**src/rtl/axis_dwidth_pkg.sv**
```systemverilog
// Shared constants and helpers for the AXI4-Stream width upsizer.
package axis_dwidth_pkg;

  localparam int DEFAULT_WIDTH   = 32;
  localparam int DEFAULT_NUM_REG = 2;

  function automatic int cnt_width(input int num_reg);
    return (num_reg > 1) ? $clog2(num_reg) : 1;
  endfunction

endpackage

```
**src/rtl/axis_dwidth_upsize.sv**
```systemverilog
// AXI4-Stream upsizer: packs NUM_REG narrow slave beats into one wide master beat,
// least-significant lane first; an early tlast flushes a zero-filled partial word.
module axis_dwidth_upsize
  import axis_dwidth_pkg::*;
#(
  parameter int WIDTH   = DEFAULT_WIDTH,
  parameter int NUM_REG = DEFAULT_NUM_REG
) (
  input  logic                     aclk,
  input  logic                     aresetn,
  input  logic                     s_axis_tvalid,
  output logic                     s_axis_tready,
  input  logic [WIDTH-1:0]         s_axis_tdata,
  input  logic                     s_axis_tlast,
  output logic                     m_axis_tvalid,
  input  logic                     m_axis_tready,
  output logic [WIDTH*NUM_REG-1:0] m_axis_tdata,
  output logic                     m_axis_tlast
);

  localparam int            CW        = cnt_width(NUM_REG);
  localparam int            MW        = WIDTH * NUM_REG;
  localparam logic [CW-1:0] LAST_LANE = CW'(NUM_REG - 1);

  logic [CW-1:0] cnt_q, cnt_d;
  logic [MW-1:0] lanes_q, lanes_d;
  logic [MW-1:0] m_data_q, m_data_d;
  logic          m_valid_q, m_valid_d;
  logic          m_last_q, m_last_d;

  logic [MW-1:0] word_s;
  logic          s_ready_s;
  logic          s_accept_s;
  logic          m_xfer_s;
  logic          complete_s;

  // Ready depends only on the output register and downstream ready, never on s_axis_tvalid.
  assign s_ready_s  = aresetn & (~m_valid_q | m_axis_tready);
  assign s_accept_s = s_axis_tvalid & s_ready_s;
  assign m_xfer_s   = m_valid_q & m_axis_tready;
  assign complete_s = (cnt_q == LAST_LANE) | s_axis_tlast;

  always_comb begin
    word_s                        = lanes_q;
    word_s[cnt_q*WIDTH +: WIDTH]  = s_axis_tdata;

    cnt_d     = cnt_q;
    lanes_d   = lanes_q;
    m_data_d  = m_data_q;
    m_last_d  = m_last_q;
    m_valid_d = m_valid_q & ~m_xfer_s;

    if (s_accept_s) begin
      if (complete_s) begin
        // Completing beat bypasses the lane registers straight into the output word.
        m_data_d  = word_s;
        m_last_d  = s_axis_tlast;
        m_valid_d = 1'b1;
        cnt_d     = {CW{1'b0}};
        lanes_d   = {MW{1'b0}};
      end else begin
        lanes_d = word_s;
        cnt_d   = cnt_q + CW'(1);
      end
    end else begin
      cnt_d   = cnt_q;
      lanes_d = lanes_q;
    end
  end

  always_ff @(posedge aclk or negedge aresetn) begin
    if (!aresetn) begin
      cnt_q     <= {CW{1'b0}};
      lanes_q   <= {MW{1'b0}};
      m_data_q  <= {MW{1'b0}};
      m_valid_q <= 1'b0;
      m_last_q  <= 1'b0;
    end else begin
      cnt_q     <= cnt_d;
      lanes_q   <= lanes_d;
      m_data_q  <= m_data_d;
      m_valid_q <= m_valid_d;
      m_last_q  <= m_last_d;
    end
  end

  assign s_axis_tready = s_ready_s;
  assign m_axis_tvalid = m_valid_q;
  assign m_axis_tdata  = m_data_q;
  assign m_axis_tlast  = m_last_q;

endmodule

```
**config.mk**
```make
export PLATFORM = ihp-sg13g2
export DESIGN_NAME = axis_dwidth_upsize
export DESIGN_NICKNAME = d
export VERILOG_FILES = /design/src/rtl/axis_dwidth_pkg.sv /design/src/rtl/axis_dwidth_upsize.sv
export SDC_FILE = /design/constraint.sdc
export NUM_CORES = 1
export LEC_CHECK = 0
export BUFFER_PORTS_ARGS = -buffer_cell sg13g2_buf_1
export CAP_MARGIN = 20
export CORE_MARGIN = 20
export CORE_UTILIZATION = 43
export DETAILED_ROUTE_END_ITERATION = 10
export PLACE_DENSITY = 0.69
export SLEW_MARGIN = 15
export SYNTH_ARGS = -nofsm -noshare
export SYNTH_HDL_FRONTEND = slang
export SYNTH_SLANG_ARGS = --single-unit
```
**constraint.sdc**
```tcl
create_clock -name aclk -period 2.9 [get_ports aclk]
set_input_delay 0.435 -clock aclk [delete_from_list [all_inputs] [get_ports aclk]]
set_output_delay 0.435 -clock aclk [all_outputs]
set_load 0.01 [all_outputs]
```
==> flow_metrics.py, run 1 <==
metrics = {
    "outcome": {
        "status": "complete, but fails checks",
        "violations": "max-fanout violations",
    },
    "hold_path": {
        "hold_depth": 3,
        "min-delay-start": "s_axis_tdata[28]",
        "min_path_type": "input pin to register",
        "hold_path_end": "lanes_q[28]",
    },
    "critical_path": {
        "critPathLaunchType": "input pin",
        "end_kind": "register",
        "r2r_cells": 6,
        "cp_max_fo": 8,
        "cp_data_arrival_time_ns": 1.82,
        "critPathKind": "input pin to register",
        "crit_chain": "buf_1 -> nand2_1 -> nor3_2 -> buf_1 -> buf_1 -> buf_1 -> mux2_1",
        "worstPathRequired_ns": 3.15,
        "reg2reg_from": "cnt_q",
        "crit_path_start": "aresetn",
        "r2r-end": "m_axis_tdata[41]",
        "crit_path_frequent_cell": "buf_1",
        "cpPeakStageDelay_ns": 0.24,
        "cp_slowest_cell": "nor3_2",
        "ff2ff_setup_slack_ns": 1.38,
    },
    "floorplanning": {
        "nWellTaps": 0,
        "rows": 40,
        "fp.dieH_um": 196,
        "dieArea_um2": 38600,
        "initial_core_util": 0.446,
        "io_pins": 104,
        "coreArea_um2": 23600,
        "fp.dieW_um": 196,
    },
    "final_layout": {
        "antenna_cells": 0,
        "drive_gt1_frac": 0.0780,
        "nets": 690,
        "fin_util": 0.534,
        "area_growth_pct": 19.9,
    },
    "detailed_routing": {
        "vias": 3853,
        "routed_wl_mm": 18.9,
        "wl_per_cell_um": 28.9,
        "drt_first_iter_violations": 167,
        "via_per_inst": 5.89,
        "drtPass1Iterations": 4,
        "drc": 0,
        "antenna_left": 0,
    },
    "timing": {
        "fmax_mhz": 636,
        "fanout_violations": 1,
        "fin_setup_tns_ns": 0,
        "setup_ws_ns": 1.33,
        "setup_viol": 0,
        "finalCritPeriodShare": 0.542,
        "max_slew_margin": 0.896,
        "worst_hold_slack_ns": 0.269,
        "report.final.hold_viol_count": 0,
        "worst_pin_slew_ns": 0.260,
        "slew_violations": 0,
        "min_period_ns": 1.57,
        "skew_ns": 0.0222,
        "rsz0062_at_grt": "false",
    },
    "pwr": {
        "switchingPower_mw": 1.12,
        "ir_worst_vdd_v": 0.00744,
        "p_per_area_nw_per_um2": 475,
        "total_power_mw": 5.98,
        "p_sw_frac": 0.187,
        "p_leak_nw": 778,
        "power_frac_seq": 0.503,
        "power_frac_clock": 0.382,
        "p_int_mw": 4.87,
        "power_frac_comb": 0.114,
    },
    "run": {
        "max_cap_violations": 0,
    },
    "placed_design": {
        "dp_hpwl_mm": 14.3,
        "gp_congestion": 0.541,
        "post-place-ws_ns": 0.945,
        "placement.io_buffers": 103,
    },
    "clocking": {
        "root_buffer": "buf_8",
        "clkTransAtPathRegs_ns": 0.03,
        "hold_buffers": 0,
        "cts_tree": "built",
        "h-tree-depth": 5,
        "cts.path.max_buffers": 3,
        "cts_buffers": 49,
        "postCtsSetupRepairBufs": 0,
        "clkLatencyLatePin_ns": 0.38,
        "cts_sinks": 131,
        "cts_resized": 0,
    },
    "grt": {
        "antenna_found_initial": 0,
        "grt_overflow": 0,
        "grt_pass1_wl_mm": 29.5,
        "grt_max_degree": 17,
        "track_usage": 0.0669,
        "grt_pass1_vias": 4316,
    },
    "synthesis": {
        "yosysUniqueCellTypes": 17,
        "yosys_warnings": 1,
        "ys_ff_latch": 131,
        "syn-cell-area_um2": 10500,
        "synth_area_per_cell_um2": 22.5,
        "synth.yosys.seq_area_share": 0.610,
        "syn_inst": 468,
        "synth_nets": 505,
    },
}
state kept, by name (all words and copies together), names as in the netlist:
| signal | cells |
|---|---|
| m_axis_tlast | 1 |
| lanes_q | 64 |
| m_axis_tvalid | 1 |
| cnt_q | 1 |
| m_axis_tdata | 64 |
worst max-delay path by stage:
stage / end / slack [ns]
after floorplan: m_axis_tdata[0] / 1.73
after global placement: m_axis_tdata[60] / 1.01
after detailed placement: m_axis_tdata[60] / 0.94
after CTS: m_axis_tdata[60] / 1.32
after global routing: m_axis_tdata[41] / 1.19
final: m_axis_tdata[41] / 1.33
through the flow:
step / area (µm²) / std cells
after floorplan: 10500 / 468
after global placement: 11100 / 602
after detailed placement: 11100 / 602
after CTS: 12600 / 654
after global routing: 12600 / 654
final: 12600 / 654
critical path: cells and delay by family:
kind,cells,cell delay (ns)
and+or+nand+nor,2,0.43
buffers and inverters,4,0.77
muxes,1,0.20
Yosys cell counts (all sizes together):
cell type / count / area (µm²)
and2: 1 / 9.07
buf: 34 / 648
dfrbpq: 131 / 6420
inv: 34 / 185
mux2: 96 / 1740
nand2: 33 / 240
nand2b: 1 / 9.07
nand4: 2 / 21.8
nor2: 1 / 10.9
nor2b: 34 / 308
nor3: 2 / 25.4
o21ai: 99 / 898
layout make-up:
type | instances | area, µm²
repair buffers | 168 | 1220
clock inverters | 3 | 16.3
flip-flops and latches | 131 | 6420
multi-input cells | 269 | 3260
inverters | 34 | 185
clock buffers | 49 | 1500
fillers | 1257 | 11000
cell usage in the layout (no fill, tap or decap):
cell	instances
and2_1	1
buf_1	168
buf_16	16
buf_8	33
dfrbpq_1	131
inv_1	37
mux2_1	96
nand2_1	33
nand2b_1	1
nand4_1	2
nor2_2	1
nor2b_1	34
nor3_1	1
nor3_2	1
o21ai_1	99
cell families (layout without fill, tap and decap cells):
logic type | Yosys count | after routing | share of synthesized area
DFF | 131 | 131 | 0.610
and+or+nand+nor | 74 | 74 | 0.0594
buffers and inverters | 68 | 254 | 0.0792
AOI/OAI and AO/OA | 99 | 99 | 0.0854
muxes | 96 | 96 | 0.166
power groups by stage:
stage | sequential (mW) | combinational (mW) | clock, mW
after CTS | 3.02 | 0.703 | 2.31
after global placement | 3.03 | 0.685 | 0
final | 3.01 | 0.684 | 2.29
after global routing | 3.04 | 0.759 | 2.41
after detailed placement | 3.03 | 0.697 | 0
after floorplan | 3.06 | 0.398 | 0
routing by layer:
layer,GRT usage,up-vias,wire length [µm]
Metal1,-,2059,-
Metal2,0.160,1766,10100
Metal3,0.113,28,8600
Metal4,0,0,174
Metal5,0,-,0
No activity file was read; power rests on OpenSTA's default activity.
==> inputs of run 2 (changes only) <==
ABC_AREA = 1   (was unset)
PLACE_DENSITY = 0.71   (was 0.69)
clock period = 1.3 ns   (was 2.9 ns; I/O delays follow)
==> run 2 against run 1 <==
Against the previous run:
- the flow still finishes with violations (max-fanout violations)
- power rose by 120%
- non-clock buffer count rose by 42
- synthesized cell count rose by 52%
- combinational power rose by 110%
- critical path type is now register to register
- critical endpoint is now m_axis_tdata[40]
==> flow_metrics.py, run 2 <==
metrics = {
    "final_layout": {
        "regArea_um2": 6420,
        "area_growth_pct": 22.9,
        "design_area_um2": 13600,
        "final_common_cell": "nand2_1",
        "final_cell_count_no_fill": 922,
        "nets": 958,
        "layout_common_cells": "nand2_1 (259), buf_1 (189), dfrbpq_1 (130), o21ai_1 (96), inv_1 (71)",
        "antenna_cells": 0,
        "drive_gt1_frac": 0.0846,
        "num-fill-cells": 1417,
        "multi_input_area_um2": 3660,
    },
    "pwr": {
        "p_leak_nw": 772,
        "p_per_area_nw_per_um2": 965,
        "ir_worst_vdd_v": 0.0155,
        "total_power_mw": 13.1,
    },
    "grt": {
        "grt_max_degree": 17,
        "grt_pass1_wl_mm": 33.4,
        "grt_overflow": 0,
        "track_usage": 0.0730,
        "grt_pass1_vias": 5141,
        "antenna_found_initial": 0,
    },
    "critical_path": {
        "r2r-end": "m_axis_tdata[40]",
        "r2r_cells": 7,
        "critPathKind": "register to register",
        "cpPeakStageDelay_ns": 0.24,
        "reg2reg_from": "cnt_q",
        "critPathLaunchType": "register",
        "worstPathRequired_ns": 1.55,
        "crit_family": "buffers and inverters",
        "end_kind": "register",
        "cp_slowest_cell": "dfrbpq_2",
        "cp_data_arrival_time_ns": 1.37,
        "cp_max_fo": 8,
        "crit_chain": "buf_2 -> buf_1 -> buf_1 -> nand2_1 -> o21ai_1 -> nand3_1 -> nand2_1",
        "critPathBufInv": 3,
        "ff2ff_setup_slack_ns": 0.18,
    },
    "hold_path": {
        "hold_depth": 3,
        "hold_path_end": "lanes_q[7]",
        "min-delay-start": "s_axis_tdata[7]",
        "min_path_type": "input pin to register",
    },
    "timing": {
        "setup_ws_ns": 0.180,
        "finalCritPeriodShare": 0.862,
        "min_period_ns": 1.12,
        "worst_pin_slew_ns": 0.241,
        "fanout_violations": 1,
        "fmax_mhz": 893,
        "setup_viol": 0,
        "max_slew_margin": 0.904,
        "fin_setup_tns_ns": 0,
        "skew_ns": 0.00471,
        "slew_violations": 0,
        "report.final.hold_viol_count": 0,
        "rsz0062_at_grt": "false",
    },
    "synthesis": {
        "synth_area_per_cell_um2": 15.5,
        "synth_nets": 748,
        "synthTopCellsByCount": "nand2_1 (259), dfrbpq_1 (131), o21ai_1 (96)",
        "synth.area.top_cells": "dfrbpq_1 (58%), nand2_1 (17%), o21ai_1 (7.9%), nand3_1 (5.3%), inv_1 (3.3%)",
        "yosysUniqueCellTypes": 16,
        "netlist.area_leader.share": 0.581,
        "synthFlopType": "dfrbpq_1",
        "yosys.cell_count.top_type": "nand2_1",
        "synth.yosys.seq_area_share": 0.581,
        "syn_inst": 711,
        "yosys_warnings": 1,
        "syn-cell-area_um2": 11100,
        "ys_ff_latch": 131,
        "yosys.area.top_type": "dfrbpq_1",
    },
    "outcome": {
        "status": "complete, but fails checks",
        "violations": "max-fanout violations",
    },
    "floorplanning": {
        "fp.dieW_um": 200,
        "initial_core_util": 0.446,
        "coreArea_um2": 24800,
        "dieArea_um2": 40100,
        "rows": 41,
        "io_pins": 104,
        "fp.dieH_um": 200,
        "nWellTaps": 0,
    },
    "clocking": {
        "clkLatencyLatePin_ns": 0.37,
        "clkTransAtPathRegs_ns": 0.03,
        "cts.path.max_buffers": 3,
        "root_buffer": "buf_8",
        "hold_buffers": 0,
        "cts_sinks": 131,
        "h-tree-depth": 5,
        "cts_tree": "built",
        "cts_buffers": 49,
    },
    "placed_design": {
        "dp_hpwl_mm": 15.8,
        "placed_cell_area_um2": 12100,
        "post-place-ws_ns": 0.0949,
        "placedCellCount": 870,
        "placement.io_buffers": 103,
        "gp_congestion": 0.511,
    },
    "detailed_routing": {
        "drt_first_iter_violations": 243,
        "drc": 0,
        "wl_metal4_um": 349,
        "routed_wl_mm": 21.0,
        "vias": 4977,
        "wl_metal3_mm": 9.24,
        "wl_per_cell_um": 22.8,
        "metal2_length_mm": 11.4,
        "drtPass1Iterations": 4,
        "via_per_inst": 5.40,
        "antenna_left": 0,
    },
    "run": {
        "max_cap_violations": 0,
    },
}
## run 2: worst min-delay path: stages
cell and delay, ns:
buf_1 0.07, nand2_1 0.04, o21ai_1 0.05
## run 2: worst max-delay path by stage
| stage | from | to | slack, ns | depth (start not counted) |
|---|---|---|---|---|
| floorplan | cnt_q | m_axis_tdata[14] | 0.40 | 10 |
| global placement | aresetn | m_axis_tdata[41] | 0.10 | 7 |
| detailed placement | aresetn | m_axis_tdata[20] | 0.09 | 7 |
| CTS | cnt_q | m_axis_tdata[20] | 0.10 | 6 |
| global route | m_axis_tvalid | m_axis_tdata[46] | 0.06 | 8 |
| finish | cnt_q | m_axis_tdata[40] | 0.18 | 7 |
## run 2: where the power goes
group	switching, mW	internal, mW
Sequential	0.217	6.34
Combinational	0.897	0.534
Clock	1.47	3.65
Total	2.58	10.5
## run 2: logic make-up (layout without fill, tap and decap cells)
family          after synthesis  in the layout  share of synthesized area
simple gates                363            363                      0.252
compound gates               97             97                     0.0796
flops                       131            131                      0.581
buf+inv                     120            331                     0.0880
## run 2: cell type report
class | count | area share
sequential | 131 | 0.473
clock inverter | 3 | 0.00120
multi-input combinational | 460 | 0.270
timing repair buffer | 210 | 0.118
clock buffer | 49 | 0.111
inverter | 69 | 0.0278
## run 2: layer usage
layer   GRT usage  vias to the layer above  part of all wire
Metal1          -                     2762                 -
Metal2      0.182                     2153              0.54
Metal3      0.117                       60              0.44
Metal4          0                        2             0.017
Metal5          0                        -          0.000048
## run 2: timing repair
action                     in CTS  in global routing
resized for setup               0                  1
setup buffers                   0                  0
setup endpoints to repair       0                  1
## run 2: per-stage QoR
stage,hold WS (ns),util
2_1_floorplan,0.255,-
3_3_place_gp,0.267,0.487
3_5_place_dp,0.270,0.487
4_1_cts,0.00489,0.548
5_1_grt,0.00380,0.548
6_report,0.0229,0.548
==> inputs of run 3 (changes only) <==
BUFFER_PORTS_ARGS = unset   (was -buffer_cell sg13g2_buf_1)
DONT_BUFFER_PORTS = 1   (was unset)
PLACE_DENSITY = 0.66   (was 0.71)
==> run 3 against run 2 <==
Against the previous run:
- the run ends with negative hold slack, max-fanout violations unresolved
- sequential share of layout area increased by 0.97 points
- sequential power up 3.0%
- worst setup slack worse by 0.072 ns
- final cell count decreased by 9.7%
- first-iteration DRC count grew 19%
==> flow_metrics.py, run 3 (same netlist as run 2, synthesis figures left out) <==
metrics = {
    "clocking": {
        "cts_tree": "built",
        "clkLatencyLatePin_ns": 0.37,
        "h-tree-depth": 5,
        "clkTransAtPathRegs_ns": 0.02,
        "cts_buffers": 49,
        "cts_sinks": 131,
        "cts.path.max_buffers": 3,
        "root_buffer": "buf_8",
    },
    "critical_path": {
        "crit_family": "buffers and inverters",
        "end_kind": "register",
        "cp_slowest_cell": "dfrbpq_1",
        "critPathKind": "register to register",
        "critPathBufInv": 3,
        "critPathLaunchType": "register",
        "worstPathRequired_ns": 1.54,
        "cp_data_arrival_time_ns": 1.44,
        "cp_max_fo": 8,
        "crit_chain": "buf_2 -> buf_1 -> buf_1 -> nand2_1 -> o21ai_1 -> nand3_1 -> nand2_1",
        "cpPeakStageDelay_ns": 0.26,
    },
    "pwr": {
        "p_int_mw": 10.4,
        "power_frac_clock": 0.396,
        "ir_worst_vdd_v": 0.0125,
        "p_leak_nw": 812,
        "power_frac_seq": 0.523,
        "p_per_area_nw_per_um2": 971,
        "power_frac_comb": 0.080,
        "switchingPower_mw": 2.51,
        "p_sw_frac": 0.194,
        "total_power_mw": 12.9,
    },
    "detailed_routing": {
        "vias": 4923,
        "wl_per_cell_um": 27.2,
        "routed_wl_mm": 22.7,
        "antenna_left": 0,
        "drt_first_iter_violations": 289,
        "drtPass1Iterations": 5,
        "drc": 0,
        "via_per_inst": 5.91,
    },
    "floorplanning": {
        "rows": 41,
        "fp.dieH_um": 200,
        "dieArea_um2": 40100,
        "coreArea_um2": 24800,
        "io_pins": 104,
        "initial_core_util": 0.446,
        "fp.dieW_um": 200,
        "nWellTaps": 0,
    },
    "timing": {
        "finalCritPeriodShare": 0.917,
        "max_slew_margin": 0.837,
        "rsz0062_at_grt": "false",
        "fmax_mhz": 839,
        "worst_pin_slew_ns": 0.410,
        "fin_setup_tns_ns": 0,
        "skew_ns": 0.00488,
        "fanout_violations": 2,
        "setup_ws_ns": 0.108,
        "slew_violations": 0,
        "min_period_ns": 1.19,
        "worst_hold_slack_ns": -0.0459,
        "report.final.hold_viol_count": 18,
        "setup_viol": 0,
    },
    "grt": {
        "grt_overflow": 0,
        "antenna_found_initial": 0,
        "track_usage": 0.0770,
        "grt_max_degree": 121,
        "grt_pass1_wl_mm": 35.2,
        "grt_pass1_vias": 5082,
    },
    "final_layout": {
        "design_area_um2": 13300,
        "drive_gt1_frac": 0.0948,
        "final_common_cell": "nand2_1",
        "fin_util": 0.537,
        "area_growth_pct": 20.4,
        "final_cell_count_no_fill": 833,
        "antenna_cells": 0,
        "regArea_um2": 6420,
        "nets": 869,
        "num-fill-cells": 1342,
        "multi_input_area_um2": 3660,
        "layout_common_cells": "nand2_1 (259), dfrbpq_1 (131), o21ai_1 (96), inv_1 (71), nand3_1 (65)",
    },
    "placed_design": {
        "placedCellCount": 741,
        "post-place-ws_ns": 0.0109,
        "dp_hpwl_mm": 15.8,
        "placement.io_buffers": 0,
        "placed_cell_area_um2": 11100,
        "gp_congestion": 0.526,
    },
    "run": {
        "max_cap_violations": 0,
    },
    "outcome": {
        "status": "complete, but fails checks",
        "violations": "negative hold slack, max-fanout violations",
    },
    "hold_path": {
        "min_path_type": "input pin to asynchronous set/reset pin",
    },
}
[run 3: cell types whose count changed in the layout (fill, tap and decap cells not counted), sizes merged]
cell / change
buf: -126
dlygate4sd3: +37
[run 3: final timing paths]
check / from / to / slack [ns] / cells past startpoint
min: aresetn / m_axis_tlast / -0.05 / 0
min reg2reg: lanes_q[36] / lanes_q[36] / 0.27 / 2
max: cnt_q / m_axis_tdata[30] / 0.11 / 7
max reg2reg: cnt_q / m_axis_tdata[30] / 0.11 / 7
min in group aclk: s_axis_tdata[7] / m_axis_tdata[7] / 0.03 / 4
max in group asynchronous: aresetn / lanes_q[33] / 0.59 / 1
[run 3: final cells by class]
class                           instances  area share
Clock buffer                           49       0.113
Timing Repair Buffer                  121      0.0999
Sequential cell                       131       0.482
Inverter                               69      0.0284
Clock inverter                          3     0.00123
Multi-Input combinational cell        460       0.275
[run 3: layer usage]
layer / routed length (µm) / up-vias / global-route usage
Metal5: 0 / - / 0
Metal4: 790 / 0 / 0.00234
Metal3: 10200 / 105 / 0.125
Metal2: 11700 / 2241 / 0.188
Metal1: - / 2577 / -
[run 3: what timing repair did]
| action | in CTS | in global routing |
|---|---|---|
| hold endpoints to repair | 47 | 4 |
| setup endpoints to repair | 0 | 52 |
| gates resized for setup | 0 | 6 |
| hold buffers | 35 | 2 |
| setup buffers | 0 | 1 |
[run 3: power groups by stage]
stage	combinational [mW]	sequential, mW	clock (mW)
2_1_floorplan	0.753	6.66	0
3_3_place_gp	0.894	6.83	0
3_5_place_dp	0.935	6.83	0
4_1_cts	1.01	6.80	5.15
5_1_grt	1.18	6.84	5.37
6_report	1.04	6.76	5.12
